--- src/rtl/datapath_seq_pkg.sv ---
// rtl/datapath_seq_pkg.sv - shared states, opcodes and opcode classes for the sequencer
package datapath_pkg;

    typedef enum logic [2:0] {
        ST_IDLE   = 3'd0,
        ST_FETCH  = 3'd1,
        ST_DECODE = 3'd2,
        ST_EXEC   = 3'd3,
        ST_MEM    = 3'd4,
        ST_WB     = 3'd5
    } state_e;

    localparam logic [4:0] OP_BR   = 5'd0;
    localparam logic [4:0] OP_ADD  = 5'd1;
    localparam logic [4:0] OP_LD   = 5'd2;
    localparam logic [4:0] OP_ST   = 5'd3;
    localparam logic [4:0] OP_JSR  = 5'd4;
    localparam logic [4:0] OP_AND  = 5'd5;
    localparam logic [4:0] OP_MOV  = 5'd6;
    localparam logic [4:0] OP_JSRR = 5'd7;
    localparam logic [4:0] OP_JMP  = 5'd12;

    typedef enum logic [2:0] {
        CL_ALU,
        CL_LOAD,
        CL_STORE,
        CL_BRANCH,
        CL_JUMP,
        CL_LINK,
        CL_ILLEGAL
    } op_class_e;

    // Classes whose instruction boundary is the exit from EXEC.
    function automatic logic ends_in_exec(input op_class_e c);
        return (c == CL_BRANCH) || (c == CL_JUMP) || (c == CL_ILLEGAL);
    endfunction

endpackage

--- src/rtl/datapath_seq_if.sv ---
// rtl/datapath_seq_if.sv - control/handshake bundle between sequencer and datapath
interface datapath_seq_if;
    logic       lock;
    logic [4:0] opcode;
    logic       br_taken;
    logic       mem_ready;
    logic       fetch_en;
    logic       decode_en;
    logic       exec_en;
    logic       mem_req;
    logic       mem_we;
    logic       ld_reg;
    logic       pc_load;
    logic       illegal_op;
    logic       mem_err;

    modport master (
        input  lock, opcode, br_taken, mem_ready,
        output fetch_en, decode_en, exec_en, mem_req, mem_we,
               ld_reg, pc_load, illegal_op, mem_err
    );

    modport slave (
        output lock, opcode, br_taken, mem_ready,
        input  fetch_en, decode_en, exec_en, mem_req, mem_we,
               ld_reg, pc_load, illegal_op, mem_err
    );
endinterface

--- src/rtl/datapath_seq_op_classify.sv ---
// rtl/datapath_seq_op_classify.sv - combinational opcode to opcode-class decode
module op_classify
    import datapath_pkg::*;
(
    input  logic [4:0] i_opcode,
    output op_class_e  o_class
);

    always_comb begin
        o_class = CL_ILLEGAL;
        case (i_opcode)
            OP_ADD, OP_AND, OP_MOV: o_class = CL_ALU;
            OP_LD:                  o_class = CL_LOAD;
            OP_ST:                  o_class = CL_STORE;
            OP_BR:                  o_class = CL_BRANCH;
            OP_JMP:                 o_class = CL_JUMP;
            OP_JSR, OP_JSRR:        o_class = CL_LINK;
            default:                o_class = CL_ILLEGAL;
        endcase
    end

endmodule

--- src/rtl/datapath_seq.sv ---
// rtl/datapath_seq.sv - multi-cycle fetch/decode/exec/mem/wb sequencer
// Optional performance counters are built when DATAPATH_SEQ_PERF_EN is defined.
module datapath_seq
    import datapath_pkg::*;
#(
    parameter int MEM_TIMEOUT = 255,
    parameter int CNT_W       = 32
) (
    input  logic             clk,
    input  logic             rst_n,
    datapath_seq_if.master   bus,
    output logic [2:0]       state,
    output logic [CNT_W-1:0] retired,
    output logic [CNT_W-1:0] stall_cycles
);

    localparam int                WAIT_W   = (MEM_TIMEOUT < 1) ? 1 : $clog2(MEM_TIMEOUT + 1);
    localparam logic [WAIT_W-1:0] WAIT_MAX = WAIT_W'(MEM_TIMEOUT);

    state_e            r_state;
    state_e            w_next;
    state_e            w_park;
    op_class_e         r_class;
    op_class_e         w_class;
    logic [WAIT_W-1:0] r_wait;
    logic              w_timeout;

    op_classify u_classify (
        .i_opcode (bus.opcode),
        .o_class  (w_class)
    );

    // At an instruction boundary a low lock parks the sequencer instead of fetching.
    assign w_park    = bus.lock ? ST_FETCH : ST_IDLE;
    assign w_timeout = (r_wait == WAIT_MAX);

    always_comb begin
        w_next = r_state;
        case (r_state)
            ST_IDLE:   if (bus.lock) w_next = ST_FETCH;
            ST_FETCH:  w_next = ST_DECODE;
            ST_DECODE: w_next = ST_EXEC;
            ST_EXEC: begin
                if (ends_in_exec(r_class))                         w_next = w_park;
                else if (r_class == CL_LOAD || r_class == CL_STORE) w_next = ST_MEM;
                else                                               w_next = ST_WB;
            end
            ST_MEM: begin
                if (bus.mem_ready)  w_next = (r_class == CL_STORE) ? w_park : ST_WB;
                else if (w_timeout) w_next = w_park;
            end
            ST_WB:     w_next = w_park;
            default:   w_next = ST_IDLE;
        endcase
    end

    always_ff @(posedge clk or negedge rst_n) begin
        if (!rst_n) begin
            r_state <= ST_IDLE;
            r_class <= CL_ALU;
            r_wait  <= '0;
        end else begin
            r_state <= w_next;
            if (r_state == ST_DECODE) r_class <= w_class;
            if (r_state != ST_MEM)                      r_wait <= '0;
            else if (!bus.mem_ready && !w_timeout)      r_wait <= r_wait + 1'b1;
        end
    end

    assign bus.fetch_en   = (r_state == ST_FETCH);
    assign bus.decode_en  = (r_state == ST_DECODE);
    assign bus.exec_en    = (r_state == ST_EXEC);
    assign bus.mem_req    = (r_state == ST_MEM);
    assign bus.mem_we     = (r_state == ST_MEM) && (r_class == CL_STORE);
    assign bus.ld_reg     = (r_state == ST_WB);
    assign bus.pc_load    = (r_state == ST_EXEC) &&
                            ((r_class == CL_JUMP) || (r_class == CL_LINK) ||
                             ((r_class == CL_BRANCH) && bus.br_taken));
    assign bus.illegal_op = (r_state == ST_EXEC) && (r_class == CL_ILLEGAL);
    assign bus.mem_err    = (r_state == ST_MEM) && !bus.mem_ready && w_timeout;
    assign state          = r_state;

`ifdef DATAPATH_SEQ_PERF_EN
    logic             w_retire;
    logic [CNT_W-1:0] r_retired;
    logic [CNT_W-1:0] r_stall;

    assign w_retire = (r_state == ST_WB) ||
                      ((r_state == ST_EXEC) && ends_in_exec(r_class)) ||
                      ((r_state == ST_MEM) && bus.mem_ready && (r_class == CL_STORE));

    always_ff @(posedge clk or negedge rst_n) begin
        if (!rst_n) begin
            r_retired <= '0;
            r_stall   <= '0;
        end else begin
            if (w_retire) r_retired <= r_retired + 1'b1;
            if ((r_state == ST_MEM) && !bus.mem_ready) r_stall <= r_stall + 1'b1;
        end
    end

    assign retired      = r_retired;
    assign stall_cycles = r_stall;
`else
    assign retired      = '0;
    assign stall_cycles = '0;
`endif

endmodule
--- src/flat_wrapper.sv ---
// flat-port wrapper written by rule: the top's interface ports become plain ports
module datapath_seq_flat import datapath_pkg::*;
#(
    parameter int MEM_TIMEOUT = 255,
    parameter int CNT_W       = 32
)
  (clk, rst_n, state, retired, stall_cycles, bus_lock, bus_opcode, bus_br_taken, bus_mem_ready, bus_fetch_en, bus_decode_en, bus_exec_en, bus_mem_req, bus_mem_we, bus_ld_reg, bus_pc_load, bus_illegal_op, bus_mem_err);
  datapath_seq_if bus_i ();
  input  logic clk;
  input  logic rst_n;
  output logic [2:0] state;
  output logic [CNT_W-1:0] retired;
  output logic [CNT_W-1:0] stall_cycles;
  input wire logic [$bits(bus_i.lock)-1:0] bus_lock;
  input wire logic [$bits(bus_i.opcode)-1:0] bus_opcode;
  input wire logic [$bits(bus_i.br_taken)-1:0] bus_br_taken;
  input wire logic [$bits(bus_i.mem_ready)-1:0] bus_mem_ready;
  output wire logic [$bits(bus_i.fetch_en)-1:0] bus_fetch_en;
  output wire logic [$bits(bus_i.decode_en)-1:0] bus_decode_en;
  output wire logic [$bits(bus_i.exec_en)-1:0] bus_exec_en;
  output wire logic [$bits(bus_i.mem_req)-1:0] bus_mem_req;
  output wire logic [$bits(bus_i.mem_we)-1:0] bus_mem_we;
  output wire logic [$bits(bus_i.ld_reg)-1:0] bus_ld_reg;
  output wire logic [$bits(bus_i.pc_load)-1:0] bus_pc_load;
  output wire logic [$bits(bus_i.illegal_op)-1:0] bus_illegal_op;
  output wire logic [$bits(bus_i.mem_err)-1:0] bus_mem_err;
  assign bus_i.lock = bus_lock;
  assign bus_i.opcode = bus_opcode;
  assign bus_i.br_taken = bus_br_taken;
  assign bus_i.mem_ready = bus_mem_ready;
  assign bus_fetch_en = bus_i.fetch_en;
  assign bus_decode_en = bus_i.decode_en;
  assign bus_exec_en = bus_i.exec_en;
  assign bus_mem_req = bus_i.mem_req;
  assign bus_mem_we = bus_i.mem_we;
  assign bus_ld_reg = bus_i.ld_reg;
  assign bus_pc_load = bus_i.pc_load;
  assign bus_illegal_op = bus_i.illegal_op;
  assign bus_mem_err = bus_i.mem_err;
  datapath_seq #(.MEM_TIMEOUT(MEM_TIMEOUT), .CNT_W(CNT_W)) u_core (.clk(clk), .rst_n(rst_n), .bus(bus_i), .state(state), .retired(retired), .stall_cycles(stall_cycles));
endmodule
--- config.mk ---
export PLATFORM = ihp-sg13g2
export DESIGN_NAME = datapath_seq_flat
export DESIGN_NICKNAME = d
export VERILOG_FILES = /design/src/rtl/datapath_seq_pkg.sv /design/src/rtl/datapath_seq_if.sv /design/src/rtl/datapath_seq_op_classify.sv /design/src/rtl/datapath_seq.sv /design/src/flat_wrapper.sv
export SDC_FILE = /design/constraint.sdc
export NUM_CORES = 1
export LEC_CHECK = 0
export ABC_AREA = 1
export BUFFER_PORTS_ARGS = -buffer_cell sg13g2_buf_1
export CAP_MARGIN = 20
export CORE_ASPECT_RATIO = 1.1
export CORE_UTILIZATION = 35
export CTS_CLUSTER_SIZE = 5
export DETAILED_ROUTE_END_ITERATION = 12
export GPL_TIMING_DRIVEN = 0
export PLACE_DENSITY = 0.66
export RECOVER_POWER = 100
export SLEW_MARGIN = 20
export SYNTH_ARGS = -nofsm -noshare
export SYNTH_HDL_FRONTEND = slang
export SYNTH_SLANG_ARGS = --single-unit
--- constraint.sdc ---
create_clock -name clk -period 1.7 [get_ports clk]
set_clock_uncertainty 0.1 [all_clocks]
set_input_delay 0.17 -clock clk [delete_from_list [all_inputs] [get_ports clk]]
set_output_delay 0.17 -clock clk [all_outputs]
set_load 0.01 [all_outputs]
==> results of run 1 <==
-- cell usage after synthesis, drive strengths merged --
cell	instances	area (sq um)
nand4	2	21.8
nand3	12	109
xnor2	1	14.5
a21oi	4	36.3
tielo	1	7.26
dfrbpq	14	686
a21o	2	25.4
nor2b	4	39.9
a22oi	2	21.7
inv	17	99.8
a221oi	1	14.5
buf	65	479
nor3	10	98.0
o21ai	3	27.2
or2	1	9.07
nor2	18	134
nand2	29	221
nand3b	1	12.7
nand2b	2	18.1
-- logic make-up after synthesis --
kind of cell / Yosys count / synth area share, %
buf+inv: 82 / 27.9
simple gates: 79 / 32.0
flops: 14 / 33.0
compound gates: 12 / 6.03
xor+xnor: 1 / 0.699
other cells: 1 / 0.350
-- how the worst max path moves through the flow --
stage	endpoint	cells after the start	startpoint	slack, ns
after floorplan	bus_mem_err	7	u_core.state[1]	0.61
after global placement	bus_mem_err	8	u_core.state[1]	0.45
after detailed placement	bus_mem_err	8	u_core.state[1]	0.44
after CTS	bus_mem_err	8	u_core.state[1]	0.23
after global routing	bus_mem_err	8	u_core.state[1]	0.07
final	bus_mem_err	8	u_core.state[1]	0.23
-- critical path, delay by kind of cell (launching register included) --
kind                   cells  cell delay (ns)
buffers and inverters      3             0.29
and+or+nand+nor            5             0.53
DFF                        1             0.21
-- metrics by stage --
| step | worst slack (ns) | instance area, sq um | std cells | total power, mW | hold WS (ns) |
|---|---|---|---|---|---|
| floorplan | 0.607 | 2530 | 252 | 0.831 | 0.167 |
| global placement | 0.453 | 2690 | 273 | 0.937 | 0.203 |
| detailed placement | 0.435 | 2710 | 276 | 0.937 | 0.205 |
| CTS | 0.233 | 2750 | 279 | 1.07 | 0.106 |
| global route | 0.0745 | 2730 | 279 | 1.15 | 0.117 |
| finish | 0.225 | 2730 | 279 | 1.07 | 0.111 |
-- state kept, by name (all words and copies together) (netlist names) --
name	flops
u_core.r_wait	8
u_core.r_class	3
u_core.state	3
-- cell type report --
class | count | area share [%]
clock buffer | 3 | 1.59
timing repair buffer | 24 | 6.38
tie | 64 | 17.0
sequential | 14 | 25.1
inverter | 17 | 3.46
multi-input combinational | 92 | 29.2
buffer | 65 | 17.3
-- power by group through the flow --
stage	logic [mW]	registers (mW)	clock network, mW
after floorplan	0.248	0.583	0
after global placement	0.354	0.583	0
after detailed placement	0.354	0.583	0
after CTS	0.358	0.577	0.135
after global routing	0.417	0.581	0.149
final	0.359	0.573	0.133
-- routing by layer --
| metal | routed length, microns | vias to the layer above | track usage, % |
|---|---|---|---|
| Metal3 | 2070 | 6 | 8.12 |
| Metal1 | - | 659 | - |
| Metal4 | 18 | 0 | 0 |
| Metal2 | 2690 | 441 | 14.2 |
| Metal5 | 0 | - | 0 |
==> summary.txt, run 1 <==
Cells and area
  • Register area: 686 sq um
  • Most frequent cells in the layout: 89 x buf_1, 64 x tielo, 28 x nand2_1
  • Area growth from synthesis to layout: 31.6%
  • Fillers: 355
  • Fin nets: 291
  • Share of layout cells above drive strength 1: 2.87%
  • # diodes: 0
  • Commonest non-fill, non-tap cell in the layout: buf_1
  • Area occupied by multi-input gates: 797 sq um
  • Final Util: roughly 50%

Routing
  • Antenna-violating nets left: 0
  • DRC: 0
  • Drt pass-1 iters: 4
  • Total routed wirelength: 4780 microns
  • Detailed Route Iter0 Violations: 64
  • WL per Instance: 17.1 microns
  • Vias/cell: about 4.0
  • Via count: ~1100

Worst setup path
  • Number of cells on the worst reg-to-reg path: 7
  • Worst Path Arrival: 1.20 ns
  • R2r startpoint: u_core.r_wait[0]
  • Setup crit end kind: output port
  • Cell mode on critical path: nor2_1
  • CP cell instances: inv_1 -> nand2_2 -> nor2_2 -> inv_2 -> nor2_1 -> nand3_1 -> nor2_1 -> buf_1
  • WP data required: 1.43 ns
  • Reg2reg setup slack: 0.38 ns
  • Worst Path Class, Setup: flip-flop to output port
  • R2r endpoint: u_core.r_wait[2]
  • CP max FO: 7
  • Slowest-stage cell, CP: dfrbpq_1
  • Crit path largest cell delay: around 0.21 ns
  • Startpoint Class: flip-flop

Global routing
  • GRT Residual Overflow: 0
  • Total GRT Usage: approximately 5.4%
  • Vias in the first global route: 1148
  • First-pass GRT wire length: 7470 microns
  • Initial antenna violation count: 0
  • Pin count of the biggest net entering global routing: 9

Clock tree
  • Clk pin slew, worst setup/hold paths: 0.05 ns
  • Clk sinks: 14
  • Hold_buf cts: 0
  • Post-CTS setup buffer count: 0
  • CTS resizes: 0
  • Clk root buf: buf_4
  • H-tree depth: 1
  • CTS Buf Count: 3
  • Skew-Pair Late Insertion Delay: 0.18 ns
  • Clk buf depth: 2
  • TritonCTS clock tree: done

Min path
  • Hold Crit Start: bus_opcode[4]
  • Hold Path Class: input pin to flip-flop
  • WHS Path Cells: 3
  • Hold EP: u_core.r_class[1]

STA
  • Fin. Hold Viols: 0
  • # setup viols final: 0
  • Slew Limit Headroom: 90.8%
  • Post-route setup TNS: 0 ns
  • Final period util: ~87%
  • Max-fanout violation count: 0
  • RSZ-0062 raised after global routing: false
  • Final min period: 1.47 ns
  • Worst-Margin Slew: 0.231 ns
  • Slew Viols, Final: 0
  • Fmax: 678 MHz

Floorplanning
  • Die width: 108 microns
  • Num ports: 86
  • Initial Util: between 30 and 40%
  • Area of the core: 5520 sq um
  • Row Count: 20
  • TAP cells: 0
  • Die height: 116 microns
  • Die area: about 13000 sq um

Placed design
  • IO Port Bufs: 21
  • Final GP Congestion: 0.555
  • DP HPWL: 4100 microns

Yosys
  • Mapped Area: 2080 sq um
  • YS warnings: 1
  • Post-synth cell types: 26
  • Avg Cell Area, Syn: 11.0 sq um
  • Synth Register Bits: 14
  • Synth Instances: roughly 190
  • Post-synthesis sequential area ratio: 33.0%

Run status
  • Status: completed

Pwr
  • Int Pwr: 727 uW
  • Switch Pwr: 338 uW
  • Clock share of power: between 10% and 20%
  • LEAKAGE: 179 nW
  • Switching portion of total power: around a third
  • Comb pwr share: 33.7%
  • Pwr per Cell Area: 390 nW/um^2
  • Max IR drop VDD: 4.83 mV
  • Seq pwr share: 53.8%

Flow run
  • Max Cap Viol: 0
Note: power is estimated with default switching activity, not from simulation.
==> run 2: changes to the inputs <==
Settings changed: PLACE_DENSITY 0.66 to 0.64.
==> summary.txt, run 2 (synthesized netlist as in run 1, its figures left out) <==
Routing
  • Via count: 1100
  • Drt pass-1 iters: 4
  • WL per Instance: 16.7 microns
  • DRC: 0
  • Antenna-violating nets left: 0
  • Vias/cell: 3.94
  • Total routed wirelength: between 4000 and 5000 microns
  • Detailed Route Iter0 Violations: 50

Worst setup path
  • CP max FO: 7
  • Number of cells on the worst reg-to-reg path: 7
  • Setup crit end kind: output port
  • Cell mode on critical path: nor2_1
  • WP data required: 1.43 ns
  • CP cell instances: inv_1 -> nand2_2 -> nor2_2 -> inv_2 -> nor2_1 -> nand3_1 -> nor2_1 -> buf_1
  • Worst path top cell family by delay: simple AND/OR/NAND/NOR gates
  • Worst Path Class, Setup: flip-flop to output port
  • Crit path largest cell delay: 0.21 ns
  • Worst Path Arrival: 1.19 ns
  • Buf/Inv on CP: 3
  • Startpoint Class: flip-flop
  • Critical Path Stages: 8
  • Slowest-stage cell, CP: dfrbpq_1

Cells and area
  • Max reg flops: 8
  • Cell area after layout: 2720 sq um
  • Area growth from synthesis to layout: 31.2%
  • Most frequent cells in the layout: 89 x buf_1, 64 x tielo, 28 x nand2_1
  • Fin nets: 291
  • # diodes: 0
  • Share of layout cells above drive strength 1: 2.51%
  • Reg with most FFs: u_core.r_wait
  • Commonest non-fill, non-tap cell in the layout: buf_1

Placed design
  • Final GP Congestion: 0.549
  • DP HPWL: 4050 microns
  • IO Port Bufs: 21
  • Post-DP Area: 2710 sq um

Floorplanning
  • TAP cells: 0
  • Die width: 108 microns
  • Row Count: 20
  • Die height: between 100 and 150 microns
  • Area of the core: 5520 sq um
  • Num ports: 86
  • Die area: 12600 sq um
  • Initial Util: between 30 and 40%

STA
  • Worst-Margin Slew: approximately 0.24 ns
  • Slew Limit Headroom: 90.3%
  • RSZ-0062 raised after global routing: false
  • # setup viols final: 0
  • Fin. Hold Viols: 0
  • Fmax: 683 MHz
  • Max-fanout violation count: 0
  • Final period util: 86.2%
  • Final min period: 1.46 ns
  • Slew Viols, Final: 0
  • Post-route setup TNS: 0 ns
  • Hold WS: 0.105 ns

Clock tree
  • Clk pin slew, worst setup/hold paths: 0.05 ns
  • TritonCTS clock tree: done
  • Post-CTS setup buffer count: 0
  • CTS resizes: 0
  • Skew-Pair Late Insertion Delay: approximately 0.17 ns
  • Clk buf depth: 2
  • Clk root buf: buf_4
  • H-tree depth: 1
  • Clk sinks: 14
  • Hold_buf cts: 0
  • CTS Buf Count: 3

Pwr
  • LEAKAGE: 178 nW
  • Max IR drop VDD: 10.2 mV
  • Pwr per Cell Area: roughly 390 nW/um^2

Flow run
  • Max Cap Viol: 0

Global routing
  • First-pass GRT wire length: 7690 microns
  • Vias in the first global route: around 1200
  • Pin count of the biggest net entering global routing: 9
  • Total GRT Usage: 5.42%
  • Initial antenna violation count: 0
  • GRT Residual Overflow: 0

Run status
  • Status: completed

Min path
  • Hold Path Class: input pin to flip-flop
  • WHS Path Cells: 3
run 2: cell types whose count changed in the layout (fill, tap and decap cells not counted):
| cell | change |
|---|---|
| nor3_1 | +1 |
| nor3_2 | -1 |
run 2: metal layers:
| layer | GRT usage (%) | vias up | wire length, microns |
|---|---|---|---|
| Metal4 | 0 | 0 | 34 |
| Metal5 | 0 | - | 0 |
| Metal2 | 13.5 | 435 | 2470 |
| Metal3 | 8.79 | 7 | 2160 |
| Metal1 | - | 658 | - |
run 2: path summary, 6_finish.rpt:
| path | start | end | slack, ns |
|---|---|---|---|
| worst min-delay path | bus_opcode[2] | u_core.r_class[2] | 0.10 |
| min in group asynchronous | rst_n | u_core.r_wait[1] | 0.28 |
| worst max-delay path | u_core.state[1] | bus_mem_err | 0.24 |
| max in group asynchronous | rst_n | u_core.r_wait[7] | 1.15 |
| worst min register to register | u_core.r_wait[2] | u_core.r_wait[2] | 0.22 |
| worst max register to register | u_core.r_wait[0] | u_core.r_wait[5] | 0.30 |
run 2: layout make-up:
cell class	instances	area [sq um]
Tie cell	64	464
Sequential cell	14	686
Inverter	17	94.3
Fill cell	362	2790
Buffer	65	472
Timing Repair Buffer	24	174
Multi-Input combinational cell	92	789
Clock buffer	3	43.5
run 2: power by group:
group / switching, mW / internal [mW]
logic: 0.231 / 0.130
registers: 0.0410 / 0.532
clock network: 0.0670 / 0.0652
run 2: worst register-to-register path: cells and delay by family (launching register included):
family	cells	stage delay, ns
AND/OR/NAND/NOR	6	0.78
flip-flops	1	0.23
buffers and inverters	1	0.17
run 2: per-stage QoR:
stage	setup WS [ns]	cells	util [%]	power, mW
4_1_cts	0.246	279	49.9	1.07
3_5_place_dp	0.449	276	49.1	0.939
3_3_place_gp	0.446	273	48.7	0.938
2_1_floorplan	0.607	252	-	0.831
5_1_grt	0.0432	279	49.4	1.15
6_report	0.235	279	49.4	1.07
==> run 3: changes to the inputs <==
Clock period 1.7 ns to 1.4 ns, I/O delays scaled along.
==> summary.txt, run 3 (synthesized netlist as in run 1, its figures left out) <==
Run status
  • Status: completed

Routing
  • WL Metal2: 2540 microns
  • Drt pass-1 iters: 4
  • Detailed Route Iter0 Violations: 48
  • Total routed wirelength: ~4800 microns
  • WL Metal3: 2180 microns
  • WL Metal4: about 41 microns
  • Antenna-violating nets left: 0
  • DRC: 0
  • Via count: 1118
  • WL per Instance: 16.9 microns
  • Vias/cell: 3.96

Clock tree
  • H-tree depth: 1
  • Clk buf depth: 2
  • CTS Buf Count: 3
  • Clk sinks: 14
  • Clk root buf: buf_4
  • Hold_buf cts: 0
  • Skew-Pair Late Insertion Delay: 0.17 ns
  • TritonCTS clock tree: done
  • Clk pin slew, worst setup/hold paths: 0.05 ns

Floorplanning
  • TAP cells: 0
  • Die area: approximately 13000 sq um
  • Initial Util: 37.6%
  • Die height: roughly 120 microns
  • Row Count: 20
  • Die width: 108 microns
  • Area of the core: between 5000 and 6000 sq um
  • Num ports: 86

Global routing
  • Initial antenna violation count: 0
  • Pin count of the biggest net entering global routing: 9
  • First-pass GRT wire length: 7750 microns
  • Total GRT Usage: 5.46%
  • GRT Residual Overflow: 0
  • Vias in the first global route: 1182

Placed design
  • DP HPWL: between 4000 and 5000 microns
  • IO Port Bufs: 21
  • Final GP Congestion: 0.549
  • DP Worst Slack: 0.179 ns

Worst setup path
  • CP startpoint: u_core.r_wait[0]
  • R2r startpoint: u_core.state[1]
  • Worst Path Class, Setup: flip-flop to output port
  • Startpoint Class: flip-flop
  • Worst Path Arrival: 1.07 ns
  • Setup crit end kind: output port
  • WP data required: 1.16 ns
  • CP max FO: 5

STA
  • Hold WS: approximately 0.075 ns
  • Final min period: 1.31 ns
  • # setup viols final: 0
  • Slew Viols, Final: 0
  • Worst Slack Setup Final: 0.0937 ns
  • Slew Limit Headroom: 90.9%
  • RSZ-0062 raised after global routing: true
  • Worst-Margin Slew: 0.227 ns
  • Final period util: approximately 93%
  • Fin. Hold Viols: 0
  • Max-fanout violation count: 0
  • Fmax: 766 MHz

Cells and area
  • Max reg flops: 8
  • Share of layout cells above drive strength 1: 7.45%
  • Fillers: between 300 and 400
  • Commonest non-fill, non-tap cell in the layout: buf_1
  • Area growth from synthesis to layout: 34.9%
  • Most frequent cells in the layout: 89 x buf_1, 64 x tielo, 25 x nand2_1
  • Fin nets: 294
  • # diodes: 0
  • Final Util: 50.8%
  • Reg with most FFs: u_core.r_wait

Pwr
  • Pwr per Cell Area: about 470 nW/um^2
  • Max IR drop VDD: 12.1 mV
  • LEAKAGE: about 180 nW

Flow run
  • Max Cap Viol: 0

Min path
  • Hold Crit Start: bus_opcode[2]
  • Hold Path Class: input pin to flip-flop
## run 3: cell types whose count changed in the layout (fill, tap and decap cells not counted), sizes merged
cell	previous run	this run
buf	92	95
## run 3: what timing repair did
item,4_1_cts,5_1_grt
pin swaps,1,2
endpoints found under the setup margin,1,4
gates resized for setup,1,9
setup buffers,1,2
hold endpoints to repair,0,0
## run 3: worst paths after layout
path / endpoint / slack [ns] / depth (start not counted)
setup / recovery: bus_mem_err / 0.09 / 7
hold / removal: u_core.r_class[2] / 0.07 / 3
setup reg to reg: u_core.state[0] / 0.16 / 9
hold reg to reg: u_core.r_wait[1] / 0.22 / 2
max in group asynchronous: u_core.r_wait[7] / 0.88 / 2
min in group asynchronous: u_core.r_wait[1] / 0.25 / 2
## run 3: worst max-delay path, stage by stage, from the launching register on
cell and delay, ns:
dfrbpq_2 0.22, nand2_2 0.07, nor2b_2 0.07, nand3_1 0.13, nor2_2 0.11, nand3_1 0.11, nor2_1 0.08, buf_2 0.10
## run 3: stage by stage
| step | setup TNS, ns | total power, mW | instance area [sq um] | std cells |
|---|---|---|---|---|
| global route | -0.00758 | 1.42 | 2800 | 282 |
| finish | 0 | 1.31 | 2800 | 282 |
| CTS | 0 | 1.31 | 2760 | 280 |
| detailed placement | 0 | 1.14 | 2710 | 276 |
| global placement | 0 | 1.14 | 2690 | 273 |
| floorplan | 0 | 1.01 | 2530 | 252 |
## run 3: final cells by class
type	count	area (sq um)	area share [%]
plain buffers	65	479	17.1
tie cells	64	464	16.6
inverters	17	103	3.69
multi-input cells	92	818	29.2
flip-flops and latches	14	691	24.7
repair buffers	27	200	7.13
clock buffers	3	43.5	1.56
## run 3: report_power, final
part           switching (mW)  internal, mW
clock                  0.0808        0.0791
sequential             0.0548         0.650
combinational           0.284         0.164
## run 3: metal layers
metal / share of wire (%) / global-route usage (%)
Metal3: 46 / 8.82
Metal2: 53 / 13.6
Metal5: 0 / 0
Metal4: 0.86 / 0
